### config.mk
export PLATFORM = asap7
export DESIGN_NAME = hex_display_ctrl
export DESIGN_NICKNAME = d
export VERILOG_FILES = /design/src/rtl/display_pkg.sv /design/src/rtl/seg7_glyph.sv /design/src/rtl/hex_display_ctrl.sv
export SDC_FILE = /design/constraint.sdc
export NUM_CORES = 1
export LEC_CHECK = 0
export BUFFER_PORTS_ARGS = -buffer_cell BUFx2_ASAP7_75t_R
export CAP_MARGIN = 10
export CORE_MARGIN = 1.2
export CORE_UTILIZATION = 53
export CORNER = BC
export DETAILED_ROUTE_END_ITERATION = 8
export PLACE_DENSITY = 0.89
export SYNTH_ARGS = -nofsm -noshare
export SYNTH_HDL_FRONTEND = slang
export SYNTH_HIERARCHICAL = 1
export SYNTH_MINIMUM_KEEP_SIZE = 0
export SYNTH_SLANG_ARGS = --single-unit
### constraint.sdc
# times in ps, capacitances in fF
create_clock -name CLOCK_50 -period 246 [get_ports CLOCK_50]
set_input_delay 49.2 -clock CLOCK_50 [delete_from_list [all_inputs] [get_ports CLOCK_50]]
set_output_delay 49.2 -clock CLOCK_50 [all_outputs]
set_load 3 [all_outputs]
### src/rtl/display_pkg.sv
// Shared constants and glyph table for the HEX/LED display controller.
// LED mode encodings, dark segment code and the 0-F seven-segment decoder.
package display_pkg;

    localparam logic [1:0] LED_DIRECT = 2'b00;
    localparam logic [1:0] LED_BLINK  = 2'b01;
    localparam logic [1:0] LED_CHASE  = 2'b10;
    localparam logic [1:0] LED_OFF    = 2'b11;

    localparam logic [6:0] SEG_DARK = 7'h7F;

    // Active-low {g,f,e,d,c,b,a}; every code is a visible glyph.
    function automatic logic [6:0] seg_glyph(input logic [3:0] v);
        logic [6:0] s;
        s = SEG_DARK;
        case (v)
            4'h0: s = 7'b1000000;
            4'h1: s = 7'b1111001;
            4'h2: s = 7'b0100100;
            4'h3: s = 7'b0110000;
            4'h4: s = 7'b0011001;
            4'h5: s = 7'b0010010;
            4'h6: s = 7'b0000010;
            4'h7: s = 7'b1111000;
            4'h8: s = 7'b0000000;
            4'h9: s = 7'b0010000;
            4'hA: s = 7'b0001000;
            4'hB: s = 7'b0000011;
            4'hC: s = 7'b1000110;
            4'hD: s = 7'b0100001;
            4'hE: s = 7'b0000110;
            4'hF: s = 7'b0001110;
            default: s = SEG_DARK;
        endcase
        return s;
    endfunction

endpackage

### src/rtl/seg7_glyph.sv
// Combinational hex digit to seven-segment decoder.
// One instance per display digit.
module seg7_glyph
    import display_pkg::*;
(
    input  logic [3:0] val_i,
    output logic [6:0] seg_o
);

    assign seg_o = seg_glyph(val_i);

endmodule

### src/rtl/hex_display_ctrl.sv
// Registered display controller for N seven-segment digits and M LEDs.
// Shadowed inputs, blink/chase timers and registered segment/LED outputs.
module hex_display_ctrl
    import display_pkg::*;
#(
    parameter int NUM_DIGITS = 6,
    parameter int NUM_LEDS   = 10,
    parameter int BLINK_DIV  = 25_000_000,
    parameter int CHASE_DIV  = 5_000_000
) (
    input  logic                    CLOCK_50,
    input  logic                    resetn,
    input  logic                    load,
    input  logic [4*NUM_DIGITS-1:0] digit_data,
    input  logic [NUM_DIGITS-1:0]   blank_mask,
    input  logic [NUM_DIGITS-1:0]   blink_mask,
    input  logic [NUM_LEDS-1:0]     led_data,
    input  logic [1:0]              led_mode,
    input  logic                    freeze,
    output logic [7*NUM_DIGITS-1:0] hex_out,
    output logic [NUM_LEDS-1:0]     ledr,
    output logic                    blink_phase
);

    localparam int BW = $clog2(BLINK_DIV);
    localparam int CW = $clog2(CHASE_DIV);
    localparam int PW = (NUM_LEDS > 1) ? $clog2(NUM_LEDS) : 1;

    if (NUM_DIGITS < 1 || NUM_DIGITS > 8) begin : g_bad_digits
        $error("NUM_DIGITS must be 1..8");
    end
    if (NUM_LEDS < 1 || NUM_LEDS > 16) begin : g_bad_leds
        $error("NUM_LEDS must be 1..16");
    end
    if (BLINK_DIV < 2 || CHASE_DIV < 2) begin : g_bad_div
        $error("BLINK_DIV and CHASE_DIV must be >= 2");
    end

    logic [4*NUM_DIGITS-1:0] dig_q;
    logic [NUM_DIGITS-1:0]   blank_q;
    logic [NUM_DIGITS-1:0]   bmask_q;
    logic [NUM_LEDS-1:0]     led_q;
    logic [1:0]              mode_q;

    logic [BW-1:0] bcnt_q, bcnt_d;
    logic          phase_q, phase_d;
    logic [CW-1:0] ccnt_q, ccnt_d;
    logic [PW-1:0] ptr_q, ptr_d;

    logic [7*NUM_DIGITS-1:0] hex_q, hex_d;
    logic [NUM_LEDS-1:0]     ledr_q, ledr_d;

    logic [6:0] glyph [NUM_DIGITS];
    logic       chase_enter;

    assign chase_enter = load && (led_mode == LED_CHASE)
                         && (mode_q != LED_CHASE);

    for (genvar i = 0; i < NUM_DIGITS; i++) begin : g_dig
        seg7_glyph u_glyph (
            .val_i (dig_q[4*i +: 4]),
            .seg_o (glyph[i])
        );
    end

    // Capture all display inputs when load is asserted.
    always_ff @(posedge CLOCK_50) begin
        if (!resetn) begin
            dig_q   <= '0;
            blank_q <= '1;
            bmask_q <= '0;
            led_q   <= '0;
            mode_q  <= LED_OFF;
        end else if (load) begin
            dig_q   <= digit_data;
            blank_q <= blank_mask;
            bmask_q <= blink_mask;
            led_q   <= led_data;
            mode_q  <= led_mode;
        end
    end

    // Next state of blink and chase timers; entering chase restarts it.
    always_comb begin
        bcnt_d  = bcnt_q;
        phase_d = phase_q;
        ccnt_d  = ccnt_q;
        ptr_d   = ptr_q;
        if (!freeze) begin
            if (bcnt_q == BW'(BLINK_DIV - 1)) begin
                bcnt_d  = '0;
                phase_d = ~phase_q;
            end else begin
                bcnt_d = bcnt_q + 1'b1;
            end
            if (ccnt_q == CW'(CHASE_DIV - 1)) begin
                ccnt_d = '0;
                if (ptr_q == PW'(NUM_LEDS - 1)) begin
                    ptr_d = '0;
                end else begin
                    ptr_d = ptr_q + 1'b1;
                end
            end else begin
                ccnt_d = ccnt_q + 1'b1;
            end
        end
        if (chase_enter) begin
            ccnt_d = '0;
            ptr_d  = '0;
        end
    end

    // Timer registers.
    always_ff @(posedge CLOCK_50) begin
        if (!resetn) begin
            bcnt_q  <= '0;
            phase_q <= 1'b1;
            ccnt_q  <= '0;
            ptr_q   <= '0;
        end else begin
            bcnt_q  <= bcnt_d;
            phase_q <= phase_d;
            ccnt_q  <= ccnt_d;
            ptr_q   <= ptr_d;
        end
    end

    // Segment masking and LED mode selection ahead of the output flops.
    always_comb begin
        hex_d  = '1;
        ledr_d = '0;
        for (int i = 0; i < NUM_DIGITS; i++) begin
            if (blank_q[i] || (bmask_q[i] && !phase_q)) begin
                hex_d[7*i +: 7] = SEG_DARK;
            end else begin
                hex_d[7*i +: 7] = glyph[i];
            end
        end
        case (mode_q)
            LED_DIRECT: ledr_d = led_q;
            LED_BLINK:  ledr_d = phase_q ? led_q : '0;
            LED_CHASE:  ledr_d = NUM_LEDS'(1) << ptr_q;
            default:    ledr_d = '0;
        endcase
    end

    // Output registers.
    always_ff @(posedge CLOCK_50) begin
        if (!resetn) begin
            hex_q  <= '1;
            ledr_q <= '0;
        end else begin
            hex_q  <= hex_d;
            ledr_q <= ledr_d;
        end
    end

    assign hex_out     = hex_q;
    assign ledr        = ledr_q;
    assign blink_phase = phase_q;

endmodule

==> run metrics, run 1 <==
DP Wirelength=about 1300 um; Post-Syn Area=around 110 um2; count leader, synth=DFFHQNx1; placed cell count=around 1000; Remaining Overflow, GRT=0; setup TNS=0 ps; Critical Path RT=297 ps; largest net degree at the start of global routing=between 60 and 70; Top FF cell, synth=DFFHQNx1; share of cells above drive strength 1=a little under two fifths; Pwr Total=2.29 mW; Die Y=about 17 um; distinct cell type count after synthesis=39; GRT Util Overall=approximately 7.9%; final core utilization=61.0%; wire length per cell=1.68 um; top cell type's share of synthesized area=approximately 40%; commonest cells in the netlist=153 x DFFHQNx1, 111 x INVx1, 83 x NAND2x1; Pre-antenna DRT Iters=4; CP Data Arrival Time=between 200 and 300 ps; dpl ws=around 12 ps; min Tclk post-route=221 ps; Max Cap Viol=0; Skew-Pair Late Insertion Delay=between 60 and 70 ps; worst hold path type=in -> reg; CTS tree=built; core outline area=roughly 200 um2; post-route cell area=approximately 120 um2; Gate Count Post-Synth=between 800 and 900; clk slew on worst S/H paths=14 ps; Die ar.=approximately 280 um2; Critical Path Start Type=flop; Max-slew headroom=between 70% and 80%; # hold bufs at CTS=0; post-cts sizing count=0; endpoints failing setup=0; status=complete, no violations; Worst-Margin Slew=88.9 ps; critical path peak fanout=7; Layout area overhead=12.2%; RSZ-0062 raised after global routing=false; DR vias/cell=approximately 6.7; Synth area leader=DFFHQNx1; H-tree depth=4; VDD IR max=6600 uV; vias in the first global route=about 6800; crit end category=flop; clk sinks=153; post-synthesis sequential area ratio=between 40% and 50%; Period Utilization, post-route=approximately nine tenths; Non-Filler Instances=~1100; Final Hold Fails=0; Hold WS=~6 ps; # DRC=0; Static Leak=82.5 nW; Ys Warns=38; Area after DPL=between 100 and 150 um2; largest cells by area after synthesis=DFFHQNx1 41%, NAND2x1 6.7%, AND3x1 5.5%; number of CTS-inserted buffers=17; Starting Density=54.3%; Post-Route WL=around 1800 um; Root Driver=BUFx4; io pins=~110; postcts setup bufs=0; final RePlAce weighted congestion=0.555; Post-DRT Antenna Nets=0; via count=between 7000 and 8000; Post-synth ARST share=0%; pwr dens=about 19000 nW/um2; site row count=52; Avg Inst Size Synth=about 0.13 um2; width of the chip=~17 um; final setup margin=25.5 ps; fmax=4.53 GHz; Final #Nets=about 1000; critical path type=reg -> reg; first-pass GRT wire length=approximately 3000 um; clk_skew=between 4 and 5 ps; Mapped Nets=around 900; DR iter-0 viols=approximately 180; port buffer count=between 100 and 150; CTS Buffer Depth=2; Final Max Tran Viols=0; antenna diode instance count=0; #FFs+latches synth=about 150
==> where the power goes <==
group / internal (mW) / total [mW] / switching, mW
clock: 0.634 / 1.01 / 0.372
combinational: 0.140 / 0.284 / 0.144
sequential: 0.975 / 0.996 / 0.0214
==> final cells by class <==
cell class	instances	area (um2)
Timing Repair Buffer	117	8.95
Fill cell	966	78.1
Inverter	131	6.68
Clock buffer	26	5.44
Multi-Input combinational cell	534	52.8
Clock inverter	6	0.510
Sequential cell	153	44.6
Tap cell	104	3.03
==> cells by family (layout without fill, tap and decap cells) <==
group / after synthesis / in the layout / share of synthesized area, %
and+or+nand+nor: 362 / 362 / 30.4
DFF: 153 / 153 / 41.0
buffers and inverters: 176 / 280 / 10.5
xor gates and xnor gates: 11 / 11 / 1.64
AOI/OAI and AO/OA: 155 / 155 / 15.7
adders and majority gates: 6 / 6 / 0.724
==> final timing paths <==
| check | start | to | slack [ps] | cells past startpoint |
|---|---|---|---|---|
| max reg2reg | ccnt_q[0] | ccnt_q[18] | 25 | 6 |
| min reg2reg | blank_q[1] | blank_q[1] | 45 | 2 |
| max | ccnt_q[0] | ccnt_q[18] | 25 | 6 |
| min | led_data[6] | led_q[6] | 6 | 2 |
==> worst max-delay path, cell delays in order (launching register included) <==
cell and delay [ps]:
DFFHQNx1 48, OR5x1 36, OR5x1 40, BUFx3 21
OR3x1 31, OAI21x1 12, AND3x1 19
==> sequential cells by signal, indices dropped and copies added (netlist names) <==
name	count
hex_out	42
bcnt_q	25
dig_q	24
ccnt_q	23
led_q	10
ledr	10
blank_q	6
bmask_q	6
ptr_q	4
mode_q	2
blink_phase	1
==> placed cells by master, fill, tap and decap left out, types with 27 or more instances in the layout <==
cell type  count
BUFx2        106
AND3x1        68
INVx1        110
DFFHQNx1     153
OAI21x1       27
OA211x2       43
AO21x1        44
NAND2x1       83
OR3x1         31
OR2x2         66
AND2x2        45
==> per-layer routing <==
layer  global-route usage (%)  wire [um]
M5                       2.42         60
M6                          0          0
M2                       18.6        726
M4                       2.43        162
M7                          0          0
M3                       15.3        855
Power figures use the tool's default switching activity.
==> run 2: changes to the inputs <==
--- a/config.mk
+++ b/config.mk
@@ -11,6 +11,7 @@
 export CORE_UTILIZATION = 53
 export CORNER = BC
 export DETAILED_ROUTE_END_ITERATION = 8
+export GPL_TIMING_DRIVEN = 0
 export PLACE_DENSITY = 0.89
 export SYNTH_ARGS = -nofsm -noshare
 export SYNTH_HDL_FRONTEND = slang
==> run metrics, run 2 (same netlist as run 1, synthesis figures left out) <==
Post-Route WL=~1900 um; R2R Path End=ccnt_q[19]; CTS tree=built; clk sinks=around 150; Layout area overhead=14.2%; critical path type=reg -> reg; # hold bufs at CTS=0; largest net degree at the start of global routing=17; H-tree depth=4; endpoints failing setup=0; Final Hold Fails=0; placed cell count=~1100; wire length per cell=1.70 um; via count=~7400; most frequent cells in the layout=153 x DFFHQNx1, 129 x BUFx2, 111 x INVx1; Max-slew headroom=between 70% and 80%; Die Y=about 17 um; hold depth=3; CP Data Arrival Time=between 200 and 300 ps; Remaining Overflow, GRT=0; min Tclk post-route=around 240 ps; final RePlAce weighted congestion=around 0.58; status=complete, no violations; Flop pwr share=a little under half; Pwr Total=around 2.2 mW; Pre-antenna DRT Iters=4; Worst-Margin Slew=81.3 ps; first-pass GRT wire length=3060 um; RSZ-0062 raised after global routing=false; CTS Buffer Depth=2; Final #Nets=1037; Non-Filler Instances=approximately 1100; DR iter-0 viols=around 190; Static Leak=about 84 nW; clk_skew=between 4 and 5 ps; final setup margin=a little over 5 ps; Critical Path Start Type=flop; Max Cap Viol=0; width of the chip=around 17 um; core outline area=approximately 200 um2; share of cells above drive strength 1=between 30 and 40%; Hold Startpoint=freeze; pwr dens=roughly 17000 nW/um2; antenna diode instance count=0; GRT Util Overall=a little over 8%; worst reg2reg path startpoint=ccnt_q[0]; number of CTS-inserted buffers=17; clk slew on worst S/H paths=roughly 13 ps; site row count=52; max FFs per register=42; Skew-Pair Late Insertion Delay=approximately 63 ps; Die ar.=roughly 280 um2; post-cts sizing count=0; Hold WS=between 5 and 6 ps; Final Max Tran Viols=0; Clk pwr share=39.7%; crit end category=flop; critical path peak fanout=10; Reg2Reg Setup Slack=5 ps; DR vias/cell=~6.7; port buffer count=between 100 and 150; postcts setup bufs=0; fmax=approximately 4.2 GHz; most common cell after layout, fill and taps aside=DFFHQNx1; VDD IR max=about 7700 uV; worst hold path type=in -> reg; Psw=about 0.53 mW; DP Wirelength=~1400 um; Post-DRT Antenna Nets=0; Period Utilization, post-route=between 90% and 100%; hold path endpoint=bcnt_q[1]; Starting Density=a little over half; Root Driver=BUFx4; FF-to-FF path depth=6; power share of the combinational group=between 10 and 15%; Critical Path RT=300 ps; Net Sw Frac=about 24%; vias in the first global route=6790; io pins=about 110; internal power=about 1.6 mW; dpl ws=-6.07 ps; # DRC=0
==> run 2: stage by stage <==
stage | setup TNS [ps] | util (%) | instance area (um2)
5_1_grt | 0 | 62.1 | 124
3_5_place_dp | -6.07 | 59.6 | 119
3_3_place_gp | -5.48 | 59.6 | 119
4_1_cts | 0 | 62.1 | 124
6_report | 0 | 62.1 | 124
2_1_floorplan | 0 | - | 109
==> run 2: how the worst max path moves through the flow <==
stage	start	end	slack, ps	cells after the start
2_1_floorplan	freeze	ccnt_q[19]	2	7
3_3_place_gp	freeze	ccnt_q[19]	-5	7
3_5_place_dp	freeze	ccnt_q[19]	-6	7
4_1_cts	ccnt_q[0]	ccnt_q[19]	8	6
5_1_grt	ccnt_q[0]	ccnt_q[19]	1	6
6_report	ccnt_q[0]	ccnt_q[19]	5	6
==> run 2: area by class of cell <==
| type | instances | area, um2 |
|---|---|---|
| Sequential cell | 153 | 44.6 |
| Multi-Input combinational cell | 534 | 52.8 |
| Fill cell | 984 | 75.9 |
| Clock buffer | 26 | 4.52 |
| Tap cell | 104 | 3.03 |
| Clock inverter | 5 | 0.394 |
| Buffer | 45 | 4.71 |
| Inverter | 131 | 6.66 |
| Timing Repair Buffer | 103 | 7.51 |
==> run 2: layer usage <==
layer  track usage (%)  vias up  wire (um)
M6                   0        0          0
M5                2.55        0         72
M2                18.2     3807        696
M1                   -     3110          -
M4                2.49       72        183
M7                   0        -          0
M3                16.6      366        920
==> run 2: power by group through the flow <==
stage | Combinational [mW] | Sequential [mW] | Clock [mW]
CTS | 0.309 | 0.997 | 0.866
floorplan | 0.258 | 1.02 | 0
global route | 0.323 | 0.997 | 0.895
global placement | 0.306 | 1.02 | 0
detailed placement | 0.308 | 1.02 | 0
finish | 0.309 | 0.996 | 0.858
==> run 2: worst max-delay path, stage by stage, from the launching register on <==
cell and delay, ps:
DFFHQNx1 49, OR5x1 44, OR5x1 39, BUFx3 21
OR4x1 35, XOR2x2 29, AND2x4 13
